===== src/rtl/train_led_encoder_if.sv =====
// Pixel handshake, latch request and serial output bundle for the TrainLED2 encoder.
// master = pixel source side, slave = encoder side.
interface train_led_encoder_if #(
   parameter int unsigned BITS = 24
) ();
   logic [BITS-1:0] pixel_data;
   logic            pixel_valid;
   logic            pixel_ready;
   logic            latch_req;
   logic            dout;
   logic            busy;

   modport master (
      output pixel_data, pixel_valid, latch_req,
      input  pixel_ready, dout, busy
   );

   modport slave (
      input  pixel_data, pixel_valid, latch_req,
      output pixel_ready, dout, busy
   );
endinterface


===== src/rtl/train_led_encoder.sv =====
// TrainLED2 serial stream generator: shifts pixel words out MSB-first as
// pulse-width-coded bits and inserts low latch gaps on request.
module train_led_encoder #(
   parameter int unsigned BITS   = 24,
   parameter int unsigned T0H    = 4,
   parameter int unsigned T1H    = 8,
   parameter int unsigned TBIT   = 12,
   parameter int unsigned TRESET = 500
) (
   input logic               clk,
   input logic               rst,
   train_led_encoder_if.slave bus
);
   localparam int unsigned CW = $clog2(TBIT);
   localparam int unsigned IW = (BITS > 1) ? $clog2(BITS) : 1;
   localparam int unsigned LW = $clog2(TRESET);

   typedef enum logic [1:0] {S_IDLE, S_BIT, S_LATCH} state_t;

   state_t          state_q, state_d;
   logic [CW-1:0]   cnt_q, cnt_d;
   logic [IW-1:0]   idx_q, idx_d;
   logic [BITS-1:0] shreg_q, shreg_d;
   logic [LW-1:0]   lcnt_q, lcnt_d;
   logic            pend_q, pend_d;
   logic            dout_q, dout_d;

   logic            last_bit, bit_end, gap_end, ready, xfer, pend_any;
   logic [CW-1:0]   thigh;

   assign last_bit = (idx_q == IW'(BITS - 1));
   assign bit_end  = (cnt_q == CW'(TBIT - 1));
   assign gap_end  = (lcnt_q == LW'(TRESET - 1));
   assign ready    = ((state_q == S_IDLE) && !pend_q) ||
                     ((state_q == S_BIT) && last_bit && bit_end);
   assign xfer     = bus.pixel_valid && ready;
   assign pend_any = pend_q || bus.latch_req;
   assign thigh    = shreg_q[BITS-1] ? CW'(T1H) : CW'(T0H);

   always_comb begin
      state_d = state_q;
      cnt_d   = cnt_q;
      idx_d   = idx_q;
      shreg_d = shreg_q;
      lcnt_d  = lcnt_q;
      pend_d  = pend_any;
      // dout lags the bit state by one cycle: a transfer at edge k drives high from k+1
      dout_d  = (state_q == S_BIT) && (cnt_q < thigh);

      case (state_q)
         S_IDLE: begin
            if (pend_q) begin
               state_d = S_LATCH;
               lcnt_d  = '0;
               pend_d  = 1'b0;
            end else if (xfer) begin
               state_d = S_BIT;
               shreg_d = bus.pixel_data;
               idx_d   = '0;
               cnt_d   = '0;
            end
         end
         S_BIT: begin
            if (!bit_end) begin
               cnt_d = cnt_q + 1'b1;
            end else begin
               cnt_d = '0;
               if (!last_bit) begin
                  shreg_d = {shreg_q[BITS-2:0], 1'b0};
                  idx_d   = idx_q + 1'b1;
               end else if (xfer) begin
                  shreg_d = bus.pixel_data;
                  idx_d   = '0;
               end else if (pend_any) begin
                  state_d = S_LATCH;
                  lcnt_d  = '0;
                  pend_d  = 1'b0;
               end else begin
                  state_d = S_IDLE;
               end
            end
         end
         S_LATCH: begin
            if (!gap_end) begin
               lcnt_d = lcnt_q + 1'b1;
            end else if (pend_any) begin
               // a request seen during the gap chains a second gap with no idle cycle
               lcnt_d = '0;
               pend_d = 1'b0;
            end else begin
               state_d = S_IDLE;
            end
         end
         default: state_d = S_IDLE;
      endcase
   end

   always_ff @(posedge clk) begin
      if (rst) begin
         state_q <= S_IDLE;
         cnt_q   <= '0;
         idx_q   <= '0;
         shreg_q <= '0;
         lcnt_q  <= '0;
         pend_q  <= 1'b0;
         dout_q  <= 1'b0;
      end else begin
         state_q <= state_d;
         cnt_q   <= cnt_d;
         idx_q   <= idx_d;
         shreg_q <= shreg_d;
         lcnt_q  <= lcnt_d;
         pend_q  <= pend_d;
         dout_q  <= dout_d;
      end
   end

   assign bus.pixel_ready = ready;
   assign bus.dout        = dout_q;
   assign bus.busy        = (state_q != S_IDLE);
endmodule


===== src/flat_wrapper.sv =====
// flat-port wrapper written by rule: the top's interface ports become plain ports
module train_led_encoder_flat 
#(
   parameter int unsigned BITS   = 24,
   parameter int unsigned T0H    = 4,
   parameter int unsigned T1H    = 8,
   parameter int unsigned TBIT   = 12,
   parameter int unsigned TRESET = 500
)
  (clk, rst, bus_pixel_data, bus_pixel_valid, bus_latch_req, bus_pixel_ready, bus_dout, bus_busy);
  train_led_encoder_if #(.BITS(BITS)) bus_i ();
  input logic clk;
  input logic rst;
  input wire logic [$bits(bus_i.pixel_data)-1:0] bus_pixel_data;
  input wire logic [$bits(bus_i.pixel_valid)-1:0] bus_pixel_valid;
  input wire logic [$bits(bus_i.latch_req)-1:0] bus_latch_req;
  output wire logic [$bits(bus_i.pixel_ready)-1:0] bus_pixel_ready;
  output wire logic [$bits(bus_i.dout)-1:0] bus_dout;
  output wire logic [$bits(bus_i.busy)-1:0] bus_busy;
  assign bus_i.pixel_data = bus_pixel_data;
  assign bus_i.pixel_valid = bus_pixel_valid;
  assign bus_i.latch_req = bus_latch_req;
  assign bus_pixel_ready = bus_i.pixel_ready;
  assign bus_dout = bus_i.dout;
  assign bus_busy = bus_i.busy;
  train_led_encoder #(.BITS(BITS), .T0H(T0H), .T1H(T1H), .TBIT(TBIT), .TRESET(TRESET)) u_core (.clk(clk), .rst(rst), .bus(bus_i));
endmodule

===== config.mk =====
export PLATFORM = ihp-sg13g2
export DESIGN_NAME = train_led_encoder_flat
export DESIGN_NICKNAME = d
export VERILOG_FILES = /design/src/rtl/train_led_encoder_if.sv /design/src/rtl/train_led_encoder.sv /design/src/flat_wrapper.sv
export SDC_FILE = /design/constraint.sdc
export NUM_CORES = 1
export LEC_CHECK = 0
export BUFFER_PORTS_ARGS = -buffer_cell sg13g2_buf_2
export CORE_MARGIN = 24
export CORE_UTILIZATION = 50
export DETAILED_ROUTE_END_ITERATION = 6
export MAX_ROUTING_LAYER = Metal4
export PLACE_DENSITY = 0.71
export SYNTH_ARGS = -nofsm -noshare
export SYNTH_HDL_FRONTEND = slang
export SYNTH_SLANG_ARGS = --single-unit

===== constraint.sdc =====
create_clock -name clk -period 4.3 [get_ports clk]
set_clock_uncertainty 0.2 [all_clocks]
set_input_delay 0.86 -clock clk [delete_from_list [all_inputs] [get_ports clk]]
set_output_delay 0.86 -clock clk [all_outputs]
set_load 0.1 [all_outputs]

==> results of run 1 <==
-- stage by stage --
| stage | area, sq um | total power [mW] | hold slack [ns] | setup WS [ns] | utilization, % |
|---|---|---|---|---|---|
| floorplan | 5170 | 0.858 | 0.0733 | 1.91 | - |
| global placement | 5390 | 0.898 | 0.0855 | 1.98 | 57.9 |
| detailed placement | 5390 | 0.903 | 0.0920 | 1.92 | 57.9 |
| CTS | 5530 | 1.08 | 0.105 | 1.97 | 59.5 |
| global route | 5530 | 1.13 | 0.125 | 1.86 | 59.5 |
| finish | 5530 | 1.07 | 0.104 | 2.00 | 59.5 |
-- logic make-up (layout without fill, tap and decap cells) --
family,after synthesis,after routing,share of synthesized area [%]
AND/OR/NAND/NOR,168,168,31.3
AO/OA/AOI/OAI,66,66,15.6
flip-flops,46,46,46.5
buffers and inverters,28,73,5.73
multiplexers,2,2,0.749
other,1,46,0.150
-- routing by layer --
layer	up-vias	share of wire, %	track usage, %
Metal1	1286	-	-
Metal2	1096	53	15.3
Metal3	60	43	8.92
Metal4	0	3.7	0.107
Metal5	-	0	-
-- sequential cells by signal, indices dropped and copies added, names as in the netlist --
| name | flops |
|---|---|
| u_core.lcnt_q | 9 |
| u_core.state_q | 2 |
| u_core.bus.dout | 1 |
| u_core.pend_q | 1 |
| u_core.shreg_q | 24 |
| u_core.idx_q | 5 |
| u_core.cnt_q | 4 |
-- cells in the final DEF (no fill, tap or decap), types with 3 or more instances in the layout --
master / netlist / routed
or2_1: 28 / 28
and2_1: 4 / 4
nor3_1: 39 / 39
buf_4: 2 / 9
nand4_1: 4 / 4
a221oi_1: 26 / 26
nor4_1: 5 / 5
dfrbpq_1: 46 / 46
tiehi: 1 / 46
a22oi_1: 3 / 3
nand2_1: 12 / 12
inv_1: 8 / 10
a21oi_1: 15 / 15
nand3b_1: 4 / 4
o21ai_1: 20 / 20
nand3_1: 4 / 4
buf_2: 5 / 30
nor2b_1: 8 / 8
or4_1: 3 / 3
nor2_1: 39 / 39
nand2b_1: 10 / 10
buf_1: 9 / 24
-- area by class of cell --
type                    count  area share [%]
tie cells                  46            6.04
repair buffers             54            8.07
clock inverters             2           0.197
inverters                   8           0.788
multi-input cells         236            41.8
flip-flops and latches     46            40.8
clock buffers               9            2.36
-- worst reg2reg max path, stage by stage, from the launching register on --
cell and delay (ns):
dfrbpq_1 0.26, nor2b_2 0.24, o21ai_1 0.22, a22oi_1 0.23
buf_1 0.23, buf_1 0.21, nor2_1 0.07, nor3_1 0.09
-- power groups by stage --
stage	sequential [mW]	clock [mW]	combinational (mW)
finish	0.673	0.172	0.223
global route	0.677	0.200	0.253
CTS	0.673	0.179	0.223
detailed placement	0.681	0	0.222
global placement	0.680	0	0.218
floorplan	0.676	0	0.182
-- worst max path at each step --
stage | end | start | cells past startpoint | slack, ns
detailed placement | u_core.shreg_q[6]$_SDFFE_PP0P_ | bus_pixel_valid | 8 | 1.92
floorplan | bus_pixel_ready | u_core.state_q[1]$_SDFFE_PP0P_ | 4 | 1.91
CTS | bus_pixel_ready | u_core.state_q[1]$_SDFFE_PP0P_ | 4 | 1.97
finish | bus_pixel_ready | u_core.state_q[1]$_SDFFE_PP0P_ | 4 | 2.00
global route | bus_pixel_ready | u_core.state_q[1]$_SDFFE_PP0P_ | 4 | 1.86
global placement | u_core.shreg_q[2]$_SDFFE_PP0P_ | bus_pixel_valid | 8 | 1.98
==> impl.org, run 1 <==
** Outcome
- Outcome :: finished, final reports clean

** Drt
- Total iterations of the first detailed-routing run :: 4
- Detailed routing placed a total of 3.84 mm of wire on Metal3.
- Dividing the detail-routed wire length by the instance count gives 22.1 um.
- WL final :: 8.87 mm
- The routed layout has 2442 vias.
- Vias per inst :: 6.09
- Length of routed wiring on Metal2 :: 4.69 mm
- Metal4 wire length :: 330 um
- For this run, design rule violations remaining after detail routing come to 0.
- Number of routed nets with antenna violations :: 0
- Drt first-iter violations :: 212

** Yosys
- Of the synthesized area, sequential elements account for 46.5%.
- After synthesis, the largest area contributor takes up 46.5% of total cell area.
- Largest cells by area after synthesis :: dfrbpq_1, a221oi_1, nor3_1
- Counting flops and latches in the post-synthesis netlist gives 46.
- The biggest area contributor in the post-synthesis netlist is dfrbpq_1.
- Syn. warnings :: 1
- Synth cell count leaders :: dfrbpq_1, nor2_1, nor3_1, or2_1, a221oi_1
- Count of distinct cell types in the synthesized netlist :: 32
- The average instance in the mapped netlist occupies 15.6 sq um.
- Yosys instantiated no cell more often than dfrbpq_1.
- Cell area after synthesis :: 4850 sq um
- The most used flip-flop cell after synthesis is dfrbpq_1.
- Number of instances in the synthesized netlist :: 311

** Hold path
- The path class of the tightest hold or removal check is reg2reg.
- In this run the most critical hold path is launched from u_core.idx_q[1]$_SDFFE_PP0P_.
- For hold timing, the worst endpoint is u_core.idx_q[1]$_SDFFE_PP0P_.
- Hold Path Stages :: 2

** Cells and area
- Signed area change from the synthesized netlist to the final layout :: 14.0%
- The post-route netlist has 11.0% of its cells at a drive strength greater than 1.
- 0 antenna diodes ended up in the layout.
- Final nets :: 429
- Sequential cell area :: 2250 sq um
- After filler insertion, the fill cell instance count of the layout stands at 525.
- Count of placed standard cells in the final layout, fillers left out :: 401
- In the final layout, the multi-input gates occupy 2310 sq um.

** Place
- Routability-driven placement finished with a final weighted congestion of 0.592.
- Placed Instances :: 390
- HPWL after DPL :: 6.72 mm
- Port Buffer Count :: 30

** Global routing
- Entering global routing, the biggest net connects 9 pins.
- Global routing usage summed across all routing layers :: 8.19%
- The number of antenna violations at the first check in global routing came to 0.
- Overall overflow remaining after global route :: 0
- First-pass GRT wire length :: 14.8 mm
- The number of global-route vias before repair was 2536.

** STA
- Min cycle time layout :: 2.30 ns
- Number of setup violations in the final report :: 0
- Adding up every negative setup slack in the final design gives 0 ns.
- Setup repair after global routing left no endpoint under its margin.
- Relative slew slack :: 88.0%
- Of the available clock period, the critical path in the final layout requires 53.4%.
- The number of max-fanout violations in the final report is 0.
- Highest achievable clock rate :: 0.435 GHz
- Max-slew violation total from the final report :: 0
- Slew at the pin closest to its max-slew limit :: 0.302 ns
- The count of endpoints failing hold in the final timing report came to 0.

** Critical path
- The number of buffers and inverters on the critical path is 1.
- Setup slack on the worst reg-to-reg path comes out at 2.42 ns.
- In this run the critical register-to-register path is launched from u_core.state_q[0]$_SDFFE_PP0P_.
- Kind of critical path :: reg2out
- Measured in cells, the most critical reg-to-reg path has a length of 7.
- The slowest stage of the critical path is the dfrbpq_1 cell.
- Data on the critical path arrives at its endpoint at 1.24 ns.
- Endpoint required time on the critical path :: 3.24 ns
- In this design, the largest share of critical-path delay is due to simple AND/OR/NAND/NOR gates.
- Top fanout value on the critical path :: 7
- Reg2reg end :: u_core.shreg_q[15]$_SDFFE_PP0P_
- Highest cell delay on the worst timing path :: 0.24 ns
- Traced cell by cell, the critical path runs through nand2b_2 > or3_1 > o21ai_1 > buf_2.
- Setup crit end kind :: primary output
- STA classifies the critical path startpoint as a register.

** Die
- The die covers 21500 sq um.
- The die is 146 um wide.
- I/O pin cnt :: 31
- Count of inserted tapcells :: 0
- Floorplan Core Area :: 9300 sq um
- DIE HEIGHT :: 146 um
- After floorplanning, the core was divided into 25 placement rows.
- Starting density of the core :: 52.1%

** Clock network
- PostCTS Resize Cnt :: 0
- TritonCTS clock tree :: built
- Maximum clock insertion buffer count :: 2
- Hold-fix buffer count after cts :: 0
- Clock root buffer :: buf_4
- After clock tree synthesis, the clock-pin slew on the worst setup and hold paths is 0.05 ns.
- Post-CTS Setup Repair Bufs :: 0
- Worst skew pair latency :: 0.23 ns
- Buffers inserted during clock tree synthesis total 9.
- Number of sinks on the clock net :: 46
- The H-tree generated during clock tree synthesis spans 3 levels.

** Power
- Leakage :: 252 nW
- Switching power share of the total :: 24.2%
- Power density over the cells :: 193 nW/um^2
- Worst supply voltage drop on vdd :: 1990 uV
- In this run, the clock network consumes 16.1% of the power.
- Combinational cells account for 20.9% of the total power.
- In this run the power spent charging and discharging nets is 259 uW.
- Sequential cell fraction of total power :: 63.0%
- Internal power comes to 809 uW.

** Job
- The tool flagged a number of max-cap violations equal to 0.
No activity file was read; power rests on OpenSTA's default activity.
==> inputs of run 2 (changes only) <==
==> constraint.sdc (replaced) <==
create_clock -name clk -period 2.4 [get_ports clk]
set_clock_uncertainty 0.2 [all_clocks]
set_input_delay 0.48 -clock clk [delete_from_list [all_inputs] [get_ports clk]]
set_output_delay 0.48 -clock clk [all_outputs]
set_load 0.1 [all_outputs]
==> run 2 against run 1 <==
  * Critical path depth unchanged
  * Power grew 80%
  * Hold slack improved by 0.0044 ns
  * Sequential power rose by 80%
  * Sequential cell count unchanged
  * Non-clock buffer count is 2 higher
  * Core utilization rose by 0.16 points
  * Critical path type unchanged
  * Critical endpoint unchanged
  * Largest power group unchanged
  * Highest routed layer unchanged
==> impl.org, run 2 (synthesis results as in run 1) <==
** STA
- The count of endpoints failing hold in the final timing report is 0 (unchanged).
- Slew at the pin closest to its max-slew limit :: 0.405 ns (+0.103 ns)
- Setup repair after global routing missed its margin :: false
- Fraction of the cycle the final worst path needs :: 80.3%
- The number of max-fanout violations in the final report came to 0 (unchanged).
- The count of pins over their slew limit is 0 (unchanged).
- The number of setup violations in the final report came to 0 (unchanged).
- Static timing analysis puts the maximum clock frequency at 0.519 GHz.
- The worst slew margin relative to its limit came to 83.8% (-4.1 points).
- The routed design could run at a clock period as short as 1.93 ns.
- Setup total negative slack :: 0 ns (unchanged)

** Clock network
- H-tree depth reported by CTS :: 3 (unchanged)
- The clock transition time at the flip-flop clock pins of the worst setup and hold paths was 0.05 ns (about the same).
- The maximum root-to-sink buffer count is 2 (unchanged).
- PostCTS Resize Cnt :: 0 (unchanged)
- The number of CTS-inserted buffers was 9 (unchanged).
- Clock root buffer :: buf_4
- The number of hold-repair buffers added at the cts stage is 0 (unchanged).
- TritonCTS clock tree :: built
- The clock latency reported for the late side of the worst-skew pair came to 0.23 ns (about the same).
- The post-CTS setup buffer count is 0 (unchanged).
- The sink count of the clock tree was 46 (unchanged).

** Critical path
- Logic depth of the worst register-to-register path :: 6 (-1)
- The maximum fanout along the worst path was 7 (unchanged).
- The endpoint required time on the critical path came to 1.72 ns (-1.52 ns).
- Kind of critical path :: reg2out
- Top cell family by delay on the critical path :: simple AND/OR/NAND/NOR gates
- Arrival time of data at the critical path endpoint :: 1.25 ns (about the same)
- Reg2reg end :: u_core.shreg_q[6]$_SDFFE_PP0P_
- The maximum single-stage delay on the critical path was 0.24 ns (about the same).
- The setup slack on the worst flop-to-flop path was 0.56 ns (-1.86 ns).
- Crit path cell chain :: nand2b_2 > or3_1 > o21ai_1 > buf_2
- FF-to-FF Start :: u_core.idx_q[2]$_SDFFE_PP0P_
- STA classifies the critical path endpoint as a primary output.
- Slowest stage cell on the critical path :: dfrbpq_1
- Critical path startpoint category :: register
- CP bufs+invs :: 1 (unchanged)

** Drt
- WL final :: 9.02 mm (+1.6%)
- The wire length on Metal2 is 4.68 mm (-0.34%).
- The detail-routed net length per standard cell was 22.4 um (+1.1%).
- Overall via count from detail_route :: 2447 (+0.20%)
- The first-pass iteration count of the detailed router was 4 (unchanged).
- Vias per inst :: 6.07 (-0.29%)
- The detailed-route DRC error count was 0 (unchanged).
- The number of nets with antenna violations after detailed routing is 0 (unchanged).
- The routed wire length on Metal3 is 4.02 mm (+4.7%).
- Drt first-iter violations :: 174 (-18%)
- The routed wire length on Metal4 was 312 um (-5.5%).
- After detailed routing, no signal wire sits above Metal4.

** Global routing
- The maximum number of pins on one net before global-route repair came to 9 (unchanged).
- The number of global-route vias before repair is 2531 (-0.20%).
- Global routing usage summed across all routing layers :: 8.41% (+0.22 points)
- Overall overflow remaining after global route :: 0 (unchanged)
- The number of antenna violations at the first check in global routing is 0 (unchanged).
- The wire length of the first global-routing pass came to 15.1 mm (+2.0%).

** Place
- HPWL after DPL :: 6.93 mm (+3.1%)
- The count of buffers from port buffering came to 30 (unchanged).
- Routability cong. :: 0.599 (+1.1%)

** Power
- Power after layout :: 1.92 mW (+80%)
- Power density over the cells :: 347 nW/um^2 (+80%)
- The switching power is 471 uW (+82%).
- Sequential cell fraction of total power :: 62.8% (-0.2 points)
- The maximum VDD drop came to 2240 uV (+13%).
- Switching power share of the total :: 24.5% (+0.27 points)
- Power Internal :: 1.45 mW (+79%)
- Portion of total power attributed to combinational logic :: 21.0% (about the same)
- Portion of total power attributed to the clock network :: 16.3% (+0.2 points)
- The leakage power total came to 251 nW (-0.70%).

** Die
- The number of top-level pins is 31 (unchanged).
- The die area was 21500 sq um (unchanged).
- The height of the die is 146 um (unchanged).
- The site row count is 25 (unchanged).
- Die boundary width :: 146 um (unchanged)
- Count of inserted tapcells :: 0 (unchanged)
- The total core area was 9300 sq um (unchanged).
- The initial core utilization came to 52.1% (unchanged).

** Hold path
- Worst hold path type :: reg2reg
- In this run the most critical hold path is launched from u_core.idx_q[1]$_SDFFE_PP0P_.
- Capture endpoint of the worst hold path :: u_core.idx_q[1]$_SDFFE_PP0P_
- Hold Path Stages :: 2 (unchanged)

** Cells and area
- The number of antenna cells inserted is 0 (unchanged).
- From synthesis to final layout, the design area changed by 14.3%.
- Commonest cells after routing, fill and taps aside :: dfrbpq_1, tiehi, nor2_1, nor3_1, buf_2
- Max FFs per register :: 24 (unchanged)
- More flip-flops sit in one register than any other, and that register is u_core.shreg_q.
- Fraction of final layout cells sized beyond drive strength 1 :: 10.9% (-0.054 points)
- Largest registers :: u_core.shreg_q x24, u_core.lcnt_q x9, u_core.idx_q x5
- The number of nets in the layout came to 431 (+0.47%).

** Job
- Max-cap check violation count :: 0 (unchanged)

** Outcome
- The flow ran to the end, and the final reports show no timing, DRC or antenna violations.
## run 2: power by group through the flow
stage	Clock, mW	Combinational [mW]	Sequential [mW]
floorplan	0	0.326	1.21
global placement	0	0.393	1.22
detailed placement	0	0.401	1.22
CTS	0.327	0.402	1.21
global route	0.356	0.454	1.21
finish	0.313	0.403	1.21
## run 2: area by class of cell
class / count / area (sq um)
fillers: 521 / 3760
multi-input cells: 236 / 2310
flip-flops and latches: 46 / 2250
repair buffers: 56 / 461
tie cells: 46 / 334
clock buffers: 9 / 131
inverters: 8 / 43.5
clock inverters: 2 / 10.9
## run 2: metal layers
| metal | track usage (%) | vias up |
|---|---|---|
| Metal1 | - | 1291 |
| Metal2 | 15.4 | 1099 |
| Metal3 | 9.52 | 57 |
| Metal4 | 0 | 0 |
| Metal5 | - | - |
## run 2: worst register-to-register path, stage by stage, from the launching register on
cell and delay (ns):
dfrbpq_1 0.23, nand3b_1 0.19, o21ai_1 0.31, nand2_1 0.32, buf_1 0.21, a221oi_1 0.19, nor3_1 0.08
## run 2: worst max path at each step
stage                                    from                             end  depth (start not counted)
2_1_floorplan  u_core.state_q[1]$_SDFFE_PP0P_                 bus_pixel_ready                          4
6_report       u_core.state_q[1]$_SDFFE_PP0P_                 bus_pixel_ready                          4
3_5_place_dp                  bus_pixel_valid  u_core.shreg_q[8]$_SDFFE_PP0P_                          7
4_1_cts        u_core.state_q[1]$_SDFFE_PP0P_                 bus_pixel_ready                          4
3_3_place_gp                  bus_pixel_valid  u_core.shreg_q[9]$_SDFFE_PP0P_                          7
5_1_grt        u_core.state_q[1]$_SDFFE_PP0P_                 bus_pixel_ready                          4
## run 2: stage by stage
step / instance area (sq um) / setup WS (ns) / hold slack [ns] / util, % / cells
floorplan: 5170 / 0.385 / 0.0733 / - / 356
global placement: 5400 / 0.476 / 0.0847 / 58.1 / 392
detailed placement: 5400 / 0.421 / 0.0919 / 58.1 / 392
CTS: 5540 / 0.441 / 0.108 / 59.6 / 403
global route: 5540 / 0.347 / 0.124 / 59.6 / 403
finish: 5540 / 0.472 / 0.108 / 59.6 / 403
==> inputs of run 3 (changes only) <==
--- a/config.mk
+++ b/config.mk
@@ -5,12 +5,13 @@
 export SDC_FILE = /design/constraint.sdc
 export NUM_CORES = 1
 export LEC_CHECK = 0
+export ABC_AREA = 1
 export BUFFER_PORTS_ARGS = -buffer_cell sg13g2_buf_2
 export CORE_MARGIN = 24
 export CORE_UTILIZATION = 50
 export DETAILED_ROUTE_END_ITERATION = 6
 export MAX_ROUTING_LAYER = Metal4
-export PLACE_DENSITY = 0.71
+export PLACE_DENSITY = 0.74
 export SYNTH_ARGS = -nofsm -noshare
 export SYNTH_HDL_FRONTEND = slang
 export SYNTH_SLANG_ARGS = --single-unit
==> constraint.sdc (replaced) <==
create_clock -name clk -period 1.5 [get_ports clk]
set_clock_uncertainty 0.2 [all_clocks]
set_input_delay 0.3 -clock clk [delete_from_list [all_inputs] [get_ports clk]]
set_output_delay 0.3 -clock clk [all_outputs]
set_load 0.1 [all_outputs]
==> run 3 against run 2 <==
  * Cell count is 20% higher
  * Design area rose by 8.4%
  * Wire length fell by 0.75%
  * Sequential power grew 88%
  * Core utilization is 5.4 points higher
==> impl.org, run 3 <==
** Die
- The die area was 21300 sq um (-0.71%).
- The total core area is 9250 sq um (-0.49%).
- Site row count :: 25 (unchanged)
- Count of inserted tapcells :: 0 (unchanged)
- The height of the die was 146 um (-0.36%).
- Die boundary width :: 146 um (-0.36%)
- Starting density of the core :: 51.8% (-0.29 points)
- The number of top-level pins was 31 (unchanged).

** Clock network
- Worst skew pair latency :: 0.23 ns (about the same)
- CTS buffer count :: 9 (unchanged)
- The number of hold-repair buffers added at the cts stage came to 0 (unchanged).
- The clock transition time at the flip-flop clock pins of the worst setup and hold paths was 0.05 ns (about the same).
- The maximum root-to-sink buffer count was 2 (unchanged).
- The root buffer cell chosen for the clock tree is buf_4.
- TritonCTS clock tree :: built
- H-tree depth reported by CTS :: 3 (unchanged)
- The sink count of the clock tree is 46 (unchanged).

** Global routing
- The number of global-route vias before repair was 2455 (-3.0%).
- First-pass GRT wire length :: 14.3 mm (-5.6%)
- The aggregate global-route resource usage is 7.89% (-0.52 points).
- Largest net degree at the start of global routing :: 9 (unchanged)
- Number of antenna violations at the first check in global routing :: 0 (unchanged)
- Overall overflow remaining after global route :: 0 (unchanged)

** Drt
- The number of nets with antenna violations after detailed routing is 0 (unchanged).
- Metal3 layer wire length in the routed design :: 3.79 mm (-5.9%)
- The first-pass iteration count of the detailed router was 4 (unchanged).
- The total number of vias came to 2520 (+3.0%).
- The routed wire length on Metal4 was 337 um (+8.0%).
- The detailed-route DRC error count was 0 (unchanged).
- The post-detailed-routing wire length was 8.95 mm (-0.75%).
- Length of routed wiring on Metal2 :: 4.82 mm (+3.1%)
- The number of vias per cell came to 5.20 (-14%).
- The detail-routed net length per standard cell was 18.4 um (-18%).
- Drt first-iter violations :: 188 (+8.0%)

** STA
- Final hold viol count :: 0 (unchanged)
- Slew at the pin closest to its max-slew limit :: 0.274 ns (-0.132 ns)
- Final critical-path setup slack :: 0.00279 ns (-0.469 ns)
- Highest achievable clock rate :: 0.668 GHz
- Setup repair after global routing missed its margin :: true
- Max-fanout violation count :: 0 (unchanged)
- The final total negative setup slack is 0 ns (unchanged).
- The number of setup violations in the final report was 0 (unchanged).
- Of the available clock period, the critical path in the final layout requires 99.8%.
- The count of pins over their slew limit came to 0 (unchanged).
- Counting I/O delays and the setup requirement, the final critical path takes 1.50 ns.
- Relative slew slack :: 89.1% (+5.2 points)

** Cells and area
- Number of antenna cells inserted :: 0 (unchanged)
- The flip-flop count of the largest register after layout was 24 (unchanged).
- Most common cell after layout, fill and taps aside :: nor2_1
- Register with the most flip-flops :: u_core.shreg_q
- Final nets :: 513 (+19%)
- Fraction of final layout cells sized beyond drive strength 1 :: 17.7% (+6.8 points)
- Largest registers :: u_core.shreg_q x24, u_core.lcnt_q x9, u_core.idx_q x5
- Signed area change from the synthesized netlist to the final layout :: 25.3%
- Area of all placed cells without fillers :: 6010 sq um (+8.4%)
- In the layout the commonest cells are nor2_1, nand2_1, o21ai_1, tiehi, inv_1.

** Yosys
- The total of flip-flops plus latches after synthesis was 46 (unchanged).
- Syn avg cell area :: 13.4 sq um (-14%)
- The area share of the largest cell type after synthesis came to 47.0% (+0.49 points).
- Top-count cell post-synth :: nor2_1
- The area of the mapped netlist is 4800 sq um (-1.0%).
- The number of synthesis warnings was 1 (unchanged).
- The distinct cell type count after synthesis was 26 (-19%).
- Largest cells by area after synthesis :: dfrbpq_1, nor2_1, o21ai_1
- Synth cell count leaders :: nor2_1, nand2_1, o21ai_1, dfrbpq_1, inv_1
- Dominant synthesized flop cell :: dfrbpq_1
- Number of instances in the synthesized netlist :: 358 (+15%)
- Cell accounting for the most synthesized area :: dfrbpq_1
- The register area share after synthesis came to 47.0% (+0.49 points).

** Critical path
- Among the stages of the critical path, the cell type that occurs most often is nand2_2.
- Slowest stage cell on the critical path :: dfrbpq_2
- Logic depth of the worst register-to-register path :: 9 (+3)
- STA classifies the critical path startpoint as a register.
- Top fanout value on the critical path :: 2 (-5)
- The endpoint required time on the critical path came to 1.00 ns (-0.72 ns).
- The arrival time at the worst endpoint came to 1.00 ns (-0.25 ns).
- The worst register-to-register path ends at u_core.shreg_q[23]$_SDFFE_PP0P_.
- The signal on the critical path passes through nand2_2 > nor2b_2 > nand2_2 > nand2_2 > inv_2 > buf_8 > a21oi_2 > buf_16.
- Kind of critical path :: reg2out
- Highest cell delay on the worst timing path :: 0.19 ns (-0.05 ns)
- FF-to-FF Start :: u_core.state_q[1]$_SDFFE_PP0P_
- STA classifies the critical path endpoint as a primary output.
- The setup slack on the worst flop-to-flop path came to 0.05 ns (-0.51 ns).

** Place
- The routability congestion estimate from global placement was 0.610 (+1.8%).
- The area of placed instances is 5530 sq um (+2.5%).
- The pre-CTS setup slack was 0.0380 ns (-0.383 ns).
- HPWL after DPL :: 6.65 mm (-4.0%)
- The count of buffers from port buffering was 30 (unchanged).

** Power
- The power per cell area is 791 nW/um^2 (+130%).
- The leakage power total was 229 nW (-8.8%).
- Worst supply voltage drop on vdd :: 35800 uV (+1500%)

** Outcome
- The flow ran to the end, and the final reports show no timing, DRC or antenna violations.

** Job
- The max-capacitance violation count is 0 (unchanged).

** Hold path
- The path with the worst hold slack has its endpoint at u_core.shreg_q[0]$_SDFFE_PP0P_.
- Worst min-delay path startpoint :: rst
- The worst hold path belongs to the class in2reg.
- Hold Path Stages :: 2 (unchanged)
run 3: cell types whose count changed in the layout (fill, tap and decap cells not counted), moves of 9 or more:
| cell | change |
|---|---|
| nand2_1 | +47 |
| o21ai_1 | +33 |
| nand2b_1 | -9 |
| nor3_1 | -29 |
| inv_1 | +34 |
| nor2_1 | +27 |
| or2_1 | -28 |
| a221oi_1 | -26 |
run 3: cell type report:
type | count | area, sq um
clock buffer | 9 | 131
sequential | 46 | 2260
multi-input combinational | 251 | 2120
clock inverter | 2 | 10.9
fill | 500 | 3240
tie | 46 | 334
timing repair buffer | 85 | 891
inverter | 46 | 265
run 3: through the flow:
stage / power, mW / std cells / utilization, % / hold WS [ns]
global placement: 3.86 / 453 / 59.8 / 0.0884
CTS: 4.45 / 471 / 62.2 / 0.0499
finish: 4.75 / 485 / 65.0 / 0.0574
detailed placement: 3.89 / 453 / 59.8 / 0.0936
global route: 5.03 / 485 / 65.0 / 0.0491
floorplan: 3.49 / 403 / - / 0.0689
run 3: critical path, delay by kind of cell, from the launching register on:
family	cells	cell delay, ns
simple gates	4	0.25
buf+inv	3	0.23
flops	1	0.19
compound gates	1	0.10
run 3: cells by family (layout without fill, tap and decap cells):
family,count (synthesis),after routing,synth area share (%)
DFF,46,46,47.0
xor gates and xnor gates,2,2,0.605
other,1,46,0.151
buffers and inverters,60,142,9.57
AOI/OAI and AO/OA,81,81,15.5
and+or+nand+nor,168,168,27.2
run 3: how the worst max path moves through the flow:
stage / from / end / slack [ns] / cells after the start
after floorplan: u_core.idx_q[0]$_SDFFE_PP0P_ / bus_pixel_ready / 0.008 / 7
after global placement: u_core.state_q[0]$_SDFFE_PP0P_ / u_core.shreg_q[12]$_SDFFE_PP0P_ / 0.08 / 10
after detailed placement: u_core.idx_q[4]$_SDFFE_PP0P_ / u_core.shreg_q[19]$_SDFFE_PP0P_ / 0.04 / 10
after CTS: u_core.idx_q[2]$_SDFFE_PP0P_ / bus_pixel_ready / -0.02 / 7
after global routing: u_core.cnt_q[0]$_SDFFE_PP0P_ / bus_pixel_ready / -0.09 / 6
final: u_core.idx_q[0]$_SDFFE_PP0P_ / bus_pixel_ready / 0.003 / 8
run 3: repair_timing:
item	4_1_cts	5_1_grt
endpoints found under the setup margin	1	36
resized for setup	8	32
pin swaps	2	14
setup buffers	7	16
endpoints found under the hold margin	0	0
run 3: where the power goes:
| group | switching [mW] | total [mW] | internal (mW) |
|---|---|---|---|
| sequential | 0.125 | 2.27 | 2.14 |
| combinational | 1.13 | 1.99 | 0.865 |
| clock | 0.272 | 0.497 | 0.225 |
run 3: metal layers:
layer | track usage, % | share of wire [%]
Metal2 | 14.3 | 54
Metal3 | 9.04 | 42
Metal4 | 0 | 3.8
Metal5 | - | 0
